## config.mk

```make
export PLATFORM = ihp-sg13g2
export DESIGN_NAME = register_stack_engine
export DESIGN_NICKNAME = d
export VERILOG_FILES = /design/src/rtl/register_stack_engine.sv
export SDC_FILE = /design/constraint.sdc
export NUM_CORES = 1
export LEC_CHECK = 0
export ABC_AREA = 1
export BUFFER_PORTS_ARGS = -buffer_cell sg13g2_buf_2
export CORE_AREA = 30 30 140 132
export DETAILED_ROUTE_END_ITERATION = 8
export DIE_AREA = 0 0 170 162
export GPL_TIMING_DRIVEN = 0
export HOLD_SLACK_MARGIN = 0.03
export PLACE_DENSITY = 0.79
export SETUP_SLACK_MARGIN = 0.05
export SLEW_MARGIN = 20
export SYNTH_ARGS = -nofsm -noshare
export SYNTH_HDL_FRONTEND = slang
export SYNTH_SLANG_ARGS = --single-unit
```

## constraint.sdc

```tcl
create_clock -name clock -period 2.1 [get_ports clock]
set_input_delay 0.42 -clock clock [delete_from_list [all_inputs] [get_ports clock]]
set_output_delay 0.42 -clock clock [all_outputs]
set_load 0.05 [all_outputs]
```

## src/rtl/register_stack_engine.sv

```systemverilog
// rtl/register_stack_engine.sv - multi-register push/pop sequencer for maxicore32
//
// Spills a masked register set to a full-descending stack (push) or fills it
// back (pop). The register file performs all SP arithmetic; this block only
// issues dec/inc requests and uses the SP read port as the memory address.
//
// Ports:
//   clock, reset           rising-edge clock, asynchronous active-high reset
//   start, pop, mask,      operation request, sampled only while idle
//   sp_index
//   busy, done             not-idle flag, one-cycle completion pulse
//   rf_read_*              source register for a push
//   rf_sp_*                stack-pointer read port (index = latched sp_index)
//   rf_write*              register fill on pop
//   rf_inc, rf_dec,        stack-pointer adjust by SP_STEP
//   rf_incdec_index
//   mem_*                  32-bit memory bus: address, data, strobes, ready
//
// Build option: define REGSTACK_WAIT_EN to honour mem_ready; otherwise memory
// is taken as single-cycle and mem_ready is ignored.
module register_stack_engine #(
    parameter int SP_STEP = 4
) (
    input  logic        clock,
    input  logic        reset,
    input  logic        start,
    input  logic        pop,
    input  logic [15:0] mask,
    input  logic [3:0]  sp_index,
    output logic        busy,
    output logic        done,
    output logic [3:0]  rf_read_index,
    input  logic [31:0] rf_read_data,
    output logic [3:0]  rf_sp_index,
    input  logic [31:0] rf_sp_data,
    output logic        rf_write,
    output logic [3:0]  rf_write_index,
    output logic [31:0] rf_write_data,
    output logic        rf_inc,
    output logic        rf_dec,
    output logic [3:0]  rf_incdec_index,
    output logic [31:0] mem_address,
    output logic [31:0] mem_data_out,
    input  logic [31:0] mem_data_in,
    output logic        mem_read,
    output logic        mem_write,
    input  logic        mem_ready
);

    typedef enum logic [2:0] {
        S_IDLE,
        S_DEC,
        S_WRITE,
        S_READ,
        S_DONE
    } t_state;

    t_state      r_state;
    t_state      w_next_state;
    logic        r_pop;
    logic [3:0]  r_sp_index;
    logic [15:0] r_mask;

    logic [15:0] w_start_mask;
    logic [15:0] w_cur_onehot;
    logic [15:0] w_mask_left;
    logic [3:0]  w_hi_index;
    logic [3:0]  w_lo_index;
    logic [3:0]  w_cur_index;
    logic        w_ready;
    logic        w_unused_ready;
    logic [31:0] w_unused_step;

`ifdef REGSTACK_WAIT_EN
    assign w_ready        = mem_ready;
    assign w_unused_ready = 1'b0;
`else
    assign w_ready        = 1'b1;
    assign w_unused_ready = mem_ready;
`endif

    // The step itself is applied inside the register file.
    assign w_unused_step = 32'(SP_STEP);

    // The SP register is never part of the transfer set.
    assign w_start_mask = mask & ~(16'd1 << sp_index);

    // Push walks the mask from the top so that the lowest register ends up at
    // the lowest address; pop walks from the bottom to undo it.
    always_comb begin
        w_hi_index = 4'd0;
        w_lo_index = 4'd0;
        for (int i = 0; i < 16; i++) begin
            if (r_mask[i]) w_hi_index = i[3:0];
        end
        for (int i = 15; i >= 0; i--) begin
            if (r_mask[i]) w_lo_index = i[3:0];
        end
    end

    assign w_cur_index  = r_pop ? w_lo_index : w_hi_index;
    assign w_cur_onehot = 16'd1 << w_cur_index;
    assign w_mask_left  = r_mask & ~w_cur_onehot;
    assign rf_sp_index  = r_sp_index;

    always_ff @(posedge clock or posedge reset) begin
        if (reset) begin
            r_state <= S_IDLE;
        end else begin
            r_state <= w_next_state;
        end
    end

    always_ff @(posedge clock or posedge reset) begin
        if (reset) begin
            r_pop      <= 1'b0;
            r_sp_index <= 4'd0;
            r_mask     <= 16'd0;
        end else if (r_state == S_IDLE && start) begin
            r_pop      <= pop;
            r_sp_index <= sp_index;
            r_mask     <= w_start_mask;
        end else if ((r_state == S_WRITE || r_state == S_READ) && w_ready) begin
            r_mask     <= w_mask_left;
        end
    end

    always_comb begin
        w_next_state    = r_state;
        busy            = (r_state != S_IDLE);
        done            = 1'b0;
        rf_read_index   = 4'd0;
        rf_write        = 1'b0;
        rf_write_index  = 4'd0;
        rf_write_data   = 32'd0;
        rf_inc          = 1'b0;
        rf_dec          = 1'b0;
        rf_incdec_index = 4'd0;
        mem_address     = 32'd0;
        mem_data_out    = 32'd0;
        mem_read        = 1'b0;
        mem_write       = 1'b0;
        case (r_state)
            S_IDLE: begin
                if (start) begin
                    if (w_start_mask == 16'd0) w_next_state = S_DONE;
                    else if (pop)              w_next_state = S_READ;
                    else                       w_next_state = S_DEC;
                end
            end
            S_DEC: begin
                rf_dec          = 1'b1;
                rf_incdec_index = r_sp_index;
                w_next_state    = S_WRITE;
            end
            S_WRITE: begin
                // SP was decremented on the previous edge, so it already
                // points at the free slot.
                mem_address   = rf_sp_data;
                rf_read_index = w_cur_index;
                mem_data_out  = rf_read_data;
                mem_write     = 1'b1;
                if (w_ready) begin
                    w_next_state = (w_mask_left == 16'd0) ? S_DONE : S_DEC;
                end
            end
            S_READ: begin
                mem_address = rf_sp_data;
                mem_read    = 1'b1;
                if (w_ready) begin
                    // Fill and SP increment retire on the same edge; the SP
                    // is excluded from the mask so the indices never collide.
                    rf_write        = 1'b1;
                    rf_write_index  = w_cur_index;
                    rf_write_data   = mem_data_in;
                    rf_inc          = 1'b1;
                    rf_incdec_index = r_sp_index;
                    w_next_state    = (w_mask_left == 16'd0) ? S_DONE : S_READ;
                end
            end
            S_DONE: begin
                done         = 1'b1;
                w_next_state = S_IDLE;
            end
            default: begin
                w_next_state = S_IDLE;
            end
        endcase
    end

endmodule

```

== Word level (Yosys, flattened, before mapping) ==
Cells that the tools add are included.
Cells by class
  $add $sub $neg: 0
  multipliers: 0
  div/mod/pow operators: 0
  $lt $le $gt $ge: 0
  eq/ne operators: 5
  shift-type cells: 2
  muxes and demuxes: 50
  bitwise gates (word level): 4
  reductions and logical operators: 9
Operator list (count)
  4-bit 2-to-1 mux: 34
  32-bit 2-to-1 mux: 3
  16-bit bitwise AND: 2
  16-bit zero test: 2
  16-bit 2-to-1 mux: 2
  16-bit inverter: 2
  1-bit by 4-bit left shift with 16-bit output (first input constant): 2
  3-bit 2-to-1 mux: 4
  3-bit case mux with 4 select lines: 1
  3-bit by 2-bit equality test with 1-bit output (second input constant): 2
  1-bit 2-to-1 mux: 5
  2-bit OR reduction: 2
  3-bit by 1-bit equality test with 1-bit output (second input constant): 1
  3-bit equality test (second input constant): 1
  3-bit zero test: 1
  3-bit nonzero test: 1
  2-bit 2-to-1 mux: 1
  2-bit inequality test (second input constant): 1
  2-bit nonzero test: 1
  1-bit logical AND: 1
  1-bit logical OR: 1
Word-level totals
  register bits: 24
  latch bits: 0
  RAM bits: 0
  bits in read-only memories: 0
  input bits: 121
  memories: 0

== Depth between registers and ports, before layout ==
Gate-level depths: netlist of run 1.
  word-level depth: 23
  mapped depth: 27
  mapped depth without buffers: 27

== Worst setup path before layout of run 1 ==
OpenSTA, ideal clock, no wires.
  path kind: register to output
  start point: register r_state[1]
  end point: output rf_write_data[10]
  data arrival time: 1.554 ns
  data required time: 1.680 ns
  setup slack: 0.126 ns
  stages on the path, launching flop included: 8
  cells stage by stage: dfrbpq_1 > inv_1 > nor2_1 > inv_1 > nor2_1 > inv_1 > buf_1 > nor2b_1
Between the ends
  longest elaborated chain between the ends: 2
RTL lines
  start, declared: line 58  | t_state r_state;
  start signal, assigned: line 110  | r_state <= w_next_state;
  3-bit by 2-bit equality test with 1-bit output: line 143  | case (r_state)
  32-bit 2-to-1 mux: line 143
  end, declared: line 38  | output logic [31:0] rf_write_data,
Every way passes these cells.

== Worst setup path after layout of run 1 ==
  start point: register r_mask[5]
  end point: output rf_write_index[1]
Between the ends
  longest elaborated chain between the ends: 13
  elaborated cells between the ends (all ways): 19
  those cells by class: mux (19)
RTL lines
  start, declared: line 62  | logic [15:0] r_mask;
  start signal, assigned: line 122  | r_mask <= w_start_mask;
  start signal, assigned: line 124  | r_mask <= w_mask_left;
  4-bit 2-to-1 mux (11 in series): line 94  | if (r_mask[i]) w_hi_index = i[3:0];
  4-bit 2-to-1 mux (*): line 101  | assign w_cur_index = r_pop ? w_lo_index : w_hi_index;
  4-bit 2-to-1 mux (*): line 143
  end, declared: line 37  | output logic [3:0] rf_write_index,
Mark *: on every way between the ends. The rest lies on a longest branch, timed or not.

==> results of run 1 <==
area by class of cell:
| type | instances | area, sq um | area share |
|---|---|---|---|
| inverters | 56 | 327 | 0.0467 |
| plain buffers | 18 | 132 | 0.0189 |
| clock buffers | 5 | 72.6 | 0.0104 |
| multi-input cells | 312 | 2840 | 0.406 |
| flip-flops and latches | 24 | 1190 | 0.170 |
| repair buffers | 272 | 2440 | 0.348 |
worst paths after layout:
kind,from,endpoint,cells past startpoint
worst min register to register,rf_sp_index[2],rf_sp_index[2],2
max in group asynchronous,reset,r_mask[13],5
min in group asynchronous,reset,r_mask[2],3
worst max register to register,r_mask[5],r_state[1],18
worst min-delay path,rf_sp_index[2],rf_sp_index[2],2
worst max-delay path,r_mask[5],rf_write_index[1],10
flip-flops by register name, summed over array words and instances, names as in the netlist:
| register | flops |
|---|---|
| r_mask | 16 |
| rf_sp_index | 4 |
| r_state | 3 |
| r_pop | 1 |
layout by cell type, fill, tap and decap left out, types with 2 or more instances in the layout:
cell,instances
nand4_1,11
dfrbpq_2,6
a21oi_2,3
inv_1,48
nand2_1,41
nor2b_1,104
buf_4,7
buf_2,239
a21oi_1,13
nor2_2,10
nor2_1,26
o21ai_1,40
inv_2,6
inv_4,2
nand3_1,14
nor3_1,9
dfrbpq_1,18
buf_1,48
nand2_2,23
a22oi_1,12
logic make-up (layout without fill, tap and decap cells):
family | count (synthesis) | in the layout
AOI/OAI and AO/OA | 69 | 69
and+or+nand+nor | 243 | 243
buffers and inverters | 74 | 351
DFF | 24 | 24
layer usage:
metal,global-route usage,up-vias
Metal1,-,1875
Metal2,0.220,1689
Metal3,0.154,126
Metal4,0,8
Metal5,0,-
report_power, final:
group / internal [uW] / switching, uW / total, uW
sequential: 870 / 101 / 971
combinational: 1120 / 2780 / 3900
clock: 87.8 / 95.2 / 183
total: 2080 / 2980 / 5060
stage by stage:
step | cell area (sq um) | instances
after floorplan | 4450 | 410
after global placement | 6600 | 647
after detailed placement | 6790 | 673
after CTS | 6870 | 678
after global routing | 7000 | 687
final | 7000 | 687
critical path, stage by stage, from the launching register on:
cell and delay [ps]:
dfrbpq_1 210, inv_1 70, nand2_1 120, o21ai_1 130, nand3_1 90, a21oi_1 80, o21ai_1 70, nand2_1 140
inv_2 130, nor2_1 90, buf_2 170
what timing repair did:
action,in CTS,in global routing
pin swaps,0,1
resized for setup,2,20
setup endpoints to repair,11,44
setup buffers,0,9
==> flow_summary.yaml, run 1 <==
outcome:
  status: "finished clean"
synth:
  yosysUniqueCellTypes: 23
  synth_comb_area_leader: "simple AND/OR/NAND/NOR gates"
  syn-cell-area_sq_mm: 0.00445
  synth_commonest_cells: "105 x nor2b_1, 50 x inv_1, 43 x nand2_1, 40 x o21ai_1, 29 x nor2_1"
  synth.top_cells.by_area: "dfrbpq_1 26%, nor2b_1 21%, o21ai_1 8.1%, nand2_1 7.0%, inv_1 6.1%"
  synth_top_flop_cell: "dfrbpq_1"
  yosysMostFrequentCell: "nor2b_1"
  synth_top_cell_area_share: 0.264
  synth_xor_xnor_area_share: 0
  synth-simple-area-share: 0.484
  yosysSeqAreaShare: 0.264
  yosys.area.top_type: "dfrbpq_1"
  synth.mux.area_fraction: 0
  synth_compound_area_frac: 0.150
  syn_nets: 531
  ys_warn_count: 1
  ys_ff_latch: 24
  syn_inst: 410
  avgSynthCellArea_sq_um: 10.9
setup_path:
  critPathCaptureType: "output port"
  crit_path_start_kind: "flip-flop"
  reg2reg_setup_slack_ps: 220
  cp_max_fo: 7
  setup.worst_path.class: "reg2out"
  crit_required_ps: 1680
  worstPathArrival_ps: 1490
cells_and_area:
  finalNetCount: 810
  drive_gt1_frac: 0.435
  n_antenna_cell: 0
  fill_cells: 653
  area_delta_synth_final_pct: 57.1
  postLayoutCoreUtil: 0.651
drt:
  dr_wl_metal4_um: 517
  drtIter0Drc: 293
  routedWlPerCell_um: 29.4
  drc_errors: 0
  firstDrtPassIters: 4
  drt-metal2-wl_um: 10100
  top_layer_used: "Metal5"
  drtAntennaViolNets: 0
  wl_um: 20200
  vias: 3698
  vias_per_cell: 5.38
  wl_metal3_um: 9620
global_routing:
  grt.total_usage: 0.0919
  grt_pass1_wl_um: 27300
  grt_max_degree: 9
  antenna_found_initial: 0
  overflow: 0
  grt_pass1_vias: 3442
floorplan:
  start_util: 0.414
  fp.dieH_um: 162
  rows: 26
  core-area_sq_mm: 0.0108
  io_pins: 240
  taps: 0
  design.die.area_sq_mm: 0.0275
  die_w_um: 170
clocking:
  cts-htree-levels: 2
  cts_root_buf: "buf_4"
  hold_buffers: 0
  cts_tree: "built"
  cts_buffer_depth: 2
  clk-insertion-delay-late_ps: 190
  cts_made_buffers: 5
  path_clk_slew_ps: 50
  clkSinkCount: 24
sta:
  min_period_ps: 1910
  tns_ps: 0
  fin_crit_sh: 0.909
  max_freq_mhz: 524
  grt_setup_unrepaired: "no"
  relSlewSlack: 0.876
  drv_fanout: 0
  finClkSkew_ps: 4.14
  setup_viol: 0
  hold_ws_ps: 321
  finalHoldViolations: 0
  drv_slew: 0
  layout_setup_ws_ps: 191
  worst_pin_slew_ps: 312
placed_design:
  pre_cts_slack_ps: 146
  portBuffers: 237
  gp_congestion: 0.677
  dp_hpwl_um: 18300
pwr:
  p_per_area_mw_per_mm2: 722
  power.leakage_uw: 0.272
  p_total_uw: 5060
  peakVddDrop_mv: 9.70
worst_hold_path:
  hp-class: "reg2reg"
flow_run:
  cap_violations: 0
Note: power is estimated with default switching activity, not from simulation.
==> run 2, diff against run 1 <==
GPL_TIMING_DRIVEN = default   (was 0)
==> run 2 against run 1 <==
  * Sequential power about the same
  * Register-to-register slack got worse by 20 ps
  * Highest routed layer is now Metal4
  * Critical endpoint is now r_state[2]
  * Sequential cell count unchanged
  * Largest cell class unchanged
==> flow_summary.yaml, run 2 (synthesis gave the netlist of run 1 again) <==
sta:
  max_freq_mhz: 526
  fin_crit_sh: 0.906
  layout_setup_ws_ps: 198
  setup_viol: 0
  drv_slew: 0
  tns_ps: 0
  finClkSkew_ps: 5.36
  worst_pin_slew_ps: 271
  min_period_ps: 1900
  grt_setup_unrepaired: "no"
  relSlewSlack: 0.892
  finalHoldViolations: 0
  drv_fanout: 0
  hold_ws_ps: 321
floorplan:
  fp.dieH_um: 162
  die_w_um: 170
  io_pins: 240
  design.die.area_sq_mm: 0.0275
  rows: 26
  start_util: 0.414
  taps: 0
  core-area_sq_mm: 0.0108
cells_and_area:
  finalNetCount: 798
  n_antenna_cell: 0
  largest_reg_flops: 16
  drive_gt1_frac: 0.440
  postLayoutCoreUtil: 0.640
  fill_cells: 635
  mostFrequentLayoutCell: "buf_2"
  max_flop_register: "r_mask"
  area_delta_synth_final_pct: 54.6
  final_cell_mix: "240 x buf_2, 105 x nor2b_1, 47 x inv_1, 40 x o21ai_1"
pwr:
  p_int_uw: 2000
  switching_share: 0.594
  power.leakage_uw: 0.281
  peakVddDrop_mv: 13.4
  power_frac_seq: 0.197
  p_sw_uw: 2920
  p_per_area_mw_per_mm2: 714
  clockPowerShare: 0.037
  power_frac_comb: 0.766
setup_path:
  r2r_start: "r_mask[14]"
  critPathCaptureType: "flip-flop"
  worstPathArrival_ps: 1970
  critPathMaxStageDelay_ps: 220
  crit_start: "r_mask[14]"
  crit_required_ps: 2170
  critPathMostFrequentCell: "nand2_1"
  crit_family: "simple AND/OR/NAND/NOR gates"
  setup.worst_path.class: "reg2reg"
  path_buf_inv: 2
  cp_max_fo: 6
  crit_path_start_kind: "flip-flop"
  reg2reg_setup_slack_ps: 200
  slowest_stage: "dfrbpq_2"
drt:
  routedWlPerCell_um: 28.9
  drc_errors: 0
  vias_per_cell: 5.24
  vias: 3535
  firstDrtPassIters: 4
  drtIter0Drc: 214
  wl_um: 19500
  drtAntennaViolNets: 0
clocking:
  cts_made_buffers: 5
  path_clk_slew_ps: 40
  clk-insertion-delay-late_ps: 190
  cts-htree-levels: 2
  cts_tree: "built"
  clkSinkCount: 24
  cts_root_buf: "buf_4"
  cts_buffer_depth: 2
global_routing:
  grt_pass1_vias: 3372
  grt.total_usage: 0.0885
  grt_pass1_wl_um: 26300
  grt_max_degree: 9
  overflow: 0
  antenna_found_initial: 0
worst_hold_path:
  hp-class: "reg2reg"
  min_from: "rf_sp_index[2]"
flow_run:
  cap_violations: 0
placed_design:
  dp_hpwl_um: 17700
  gp_congestion: 0.682
  portBuffers: 238
  pre_cts_slack_ps: 142
outcome:
  status: "finished clean"
-- run 2: worst reg2reg max path, stage delays in order (launching register included) --
cell,delay (ps)
dfrbpq_2,220
inv_4,40
nand2_2,30
nand2_2,40
nand2_1,40
nand2_1,50
nand2_1,40
nand2_1,40
nand2_1,40
nand2_1,50
nand2_1,40
nand2_1,40
nand2_1,40
nand2_1,50
nand2_1,40
nand2b_2,50
nand2_2,50
nand2_2,100
buf_2,120
nor2_2,90
nand3_1,130
nand2_2,70
nand2_2,50
nor2_2,60
nand2_2,50
nor2_2,90
nand2_2,70
a21oi_2,60
-- run 2: timing repair --
item,in CTS,in global routing
endpoints found under the hold margin,0,0
endpoints found under the setup margin,0,42
setup buffers,0,9
resized for setup,0,15
hold buffers,0,0
-- run 2: area by class of cell --
type                       count  area [sq um]  area share
multi-input combinational    312          2850       0.414
timing repair buffer         278          2450       0.356
sequential                    24          1180       0.172
inverter                      56           328      0.0477
clock buffer                   5          72.6      0.0105
-- run 2: layer usage --
| metal | global-route usage | routed length (um) | vias up |
|---|---|---|---|
| Metal1 | - | - | 1850 |
| Metal2 | 0.209 | 9570 | 1613 |
| Metal3 | 0.151 | 9490 | 72 |
| Metal4 | 0 | 433 | 0 |
| Metal5 | 0 | 0 | - |
-- run 2: path summary, 6_finish.rpt --
check,end,cells after the start
min in group asynchronous,r_mask[11],2
max in group asynchronous,r_mask[6],4
setup reg to reg,r_state[2],27
hold reg to reg,rf_sp_index[2],2
setup / recovery,r_state[2],27
hold / removal,rf_sp_index[2],2
-- run 2: power groups by stage --
stage | clock [uW] | sequential, uW | combinational [uW]
after floorplan | 0 | 1000 | 2510
final | 180 | 970 | 3760
after global placement | 0 | 972 | 3590
after detailed placement | 0 | 974 | 3640
after global routing | 202 | 982 | 3980
after CTS | 187 | 966 | 3650
-- run 2: stage by stage --
| stage | std cells | area, sq um | power (uW) |
|---|---|---|---|
| 6_report | 675 | 6890 | 4910 |
| 5_1_grt | 675 | 6890 | 5160 |
| 4_1_cts | 666 | 6780 | 4800 |
| 3_5_place_dp | 661 | 6710 | 4620 |
| 3_3_place_gp | 661 | 6710 | 4560 |
| 2_1_floorplan | 410 | 4450 | 3510 |
==> run 3, diff against run 2 <==
--- a/constraint.sdc
+++ b/constraint.sdc
@@ -3,2 +3,2 @@
 set_output_delay 0.42 -clock clock [all_outputs]
-set_load 0.05 [all_outputs]
+set_load 0.02 [all_outputs]
==> run 3 against run 2 <==
  * Die area is the same
  * Register-to-register slack gained 40 ps
  * Via count shrank 0.76%
  * Sequential cell count is the same
  * Setup slack gained 41 ps
  * Utilization shrank 0.67 points
  * Non-clock buffer count shrank 7
  * Wire length grew 0.49%
  * Cell count shrank 1.0%
  * Global-route usage grew 0.15 points
  * Clock power is essentially flat
  * First-iteration DRC count grew 30%
  * Critical path type is now reg2out
  * Largest power group unchanged
==> flow_summary.yaml, run 3 (synthesis gave the netlist of run 1 again) <==
outcome:
  status: "finished clean"
flow_run:
  cap_violations: 0
floorplan:
  design.die.area_sq_mm: 0.0275
  start_util: 0.414
  taps: 0
  die_w_um: 170
  rows: 26
  fp.dieH_um: 162
  io_pins: 240
  core-area_sq_mm: 0.0108
clocking:
  cts_buffer_depth: 2
  cts_root_buf: "buf_4"
  clk-insertion-delay-late_ps: 190
  clkSinkCount: 24
  cts-htree-levels: 2
  cts_made_buffers: 5
  cts_tree: "built"
  hold_buffers: 0
  path_clk_slew_ps: 40
cells_and_area:
  stdcell_area_sq_mm: 0.00681
  fin_cells: 668
  final_cell_mix: "238 x buf_2, 105 x nor2b_1, 50 x inv_1, 42 x nand2_1, 40 x o21ai_1"
  n_antenna_cell: 0
  area_delta_synth_final_pct: 53.0
  mostFrequentLayoutCell: "buf_2"
  drive_gt1_frac: 0.431
  max_flop_register: "r_mask"
  largest_reg_flops: 16
  finalNetCount: 791
drt:
  vias_per_cell: 5.25
  drc_errors: 0
  vias: 3508
  routedWlPerCell_um: 29.3
  drtIter0Drc: 279
  wl_um: 19600
  drtAntennaViolNets: 0
  firstDrtPassIters: 4
setup_path:
  setup.worst_path.class: "reg2out"
  r2r_start: "r_mask[10]"
  critPathMaxStageDelay_ps: 210
  worstPathArrival_ps: 1440
  slowest_stage: "dfrbpq_1"
  crit_required_ps: 1680
  cp_cell_sequence: "inv_1, nand2_1, o21ai_1, nand3_1, a21oi_1, o21ai_1, nand2_1, inv_1, nor2_1, buf_2"
  critPathCaptureType: "output port"
  crit_path_start_kind: "flip-flop"
  crit_start: "r_mask[5]"
  cp_max_fo: 7
sta:
  hold_ws_ps: 318
  finClkSkew_ps: 5.80
  finalHoldViolations: 0
  fin_crit_sh: 0.886
  tns_ps: 0
  setup_viol: 0
  grt_setup_unrepaired: "no"
  max_freq_mhz: 537
  min_period_ps: 1860
  drv_fanout: 0
  worst_pin_slew_ps: 273
  drv_slew: 0
  layout_setup_ws_ps: 239
  relSlewSlack: 0.891
worst_hold_path:
  min_from: "rf_sp_index[0]"
  hp-class: "reg2reg"
global_routing:
  grt.total_usage: 0.0900
  grt_pass1_vias: 3413
  grt_pass1_wl_um: 26700
  grt_max_degree: 9
  overflow: 0
  antenna_found_initial: 0
placed_design:
  dp_hpwl_um: 17900
  pre_cts_slack_ps: 147
  portBuffers: 238
  gp_congestion: 0.682
  dpl-instance-area_sq_mm: 0.00671
  dp_cells: 662
pwr:
  p_per_area_mw_per_mm2: 588
  power.leakage_uw: 0.285
  peakVddDrop_mv: 8.17
-- run 3: metrics by stage --
| stage | utilization | total power, uW |
|---|---|---|
| 3_3_place_gp | 0.624 | 3710 |
| 4_1_cts | 0.631 | 3980 |
| 5_1_grt | 0.633 | 4280 |
| 6_report | 0.633 | 4010 |
| 2_1_floorplan | - | 2670 |
| 3_5_place_dp | 0.624 | 3790 |
-- run 3: final cells by class --
type                            count  area, sq um
Sequential cell                    24         1180
Multi-Input combinational cell    312         2830
Fill cell                         640         3940
Inverter                           56          323
Clock buffer                        5         72.6
Timing Repair Buffer              271         2410
-- run 3: where the power goes --
part,switching [uW],internal (uW)
clock network,92.8,87.7
logic,1870,990
registers,103,869
-- run 3: per-layer routing --
layer	global-route usage	vias to the layer above	routed length, um
Metal4	0	2	481
Metal2	0.212	1580	9680
Metal1	-	1831	-
Metal3	0.154	95	9420
Metal5	0	-	15
-- run 3: worst paths after layout --
path / endpoint / slack, ps / cells past startpoint
setup / recovery: rf_write_index[1] / 240 / 10
hold / removal: rf_sp_index[0] / 320 / 2
setup reg to reg: r_state[2] / 240 / 15
hold reg to reg: rf_sp_index[0] / 320 / 2
max in group asynchronous: r_mask[4] / 1090 / 4
min in group asynchronous: r_mask[11] / 550 / 2
-- run 3: worst max-delay path: cells and delay by family, from the launching register on --
family | cells | cell delay (ps)
AO/OA/AOI/OAI | 3 | 270
buffers and inverters | 3 | 380
flip-flops | 1 | 210
AND/OR/NAND/NOR | 4 | 410
-- run 3: what timing repair did --
| item | in CTS | in global routing |
|---|---|---|
| resized for setup | 0 | 8 |
| setup buffers | 0 | 1 |
| endpoints found under the setup margin | 0 | 3 |
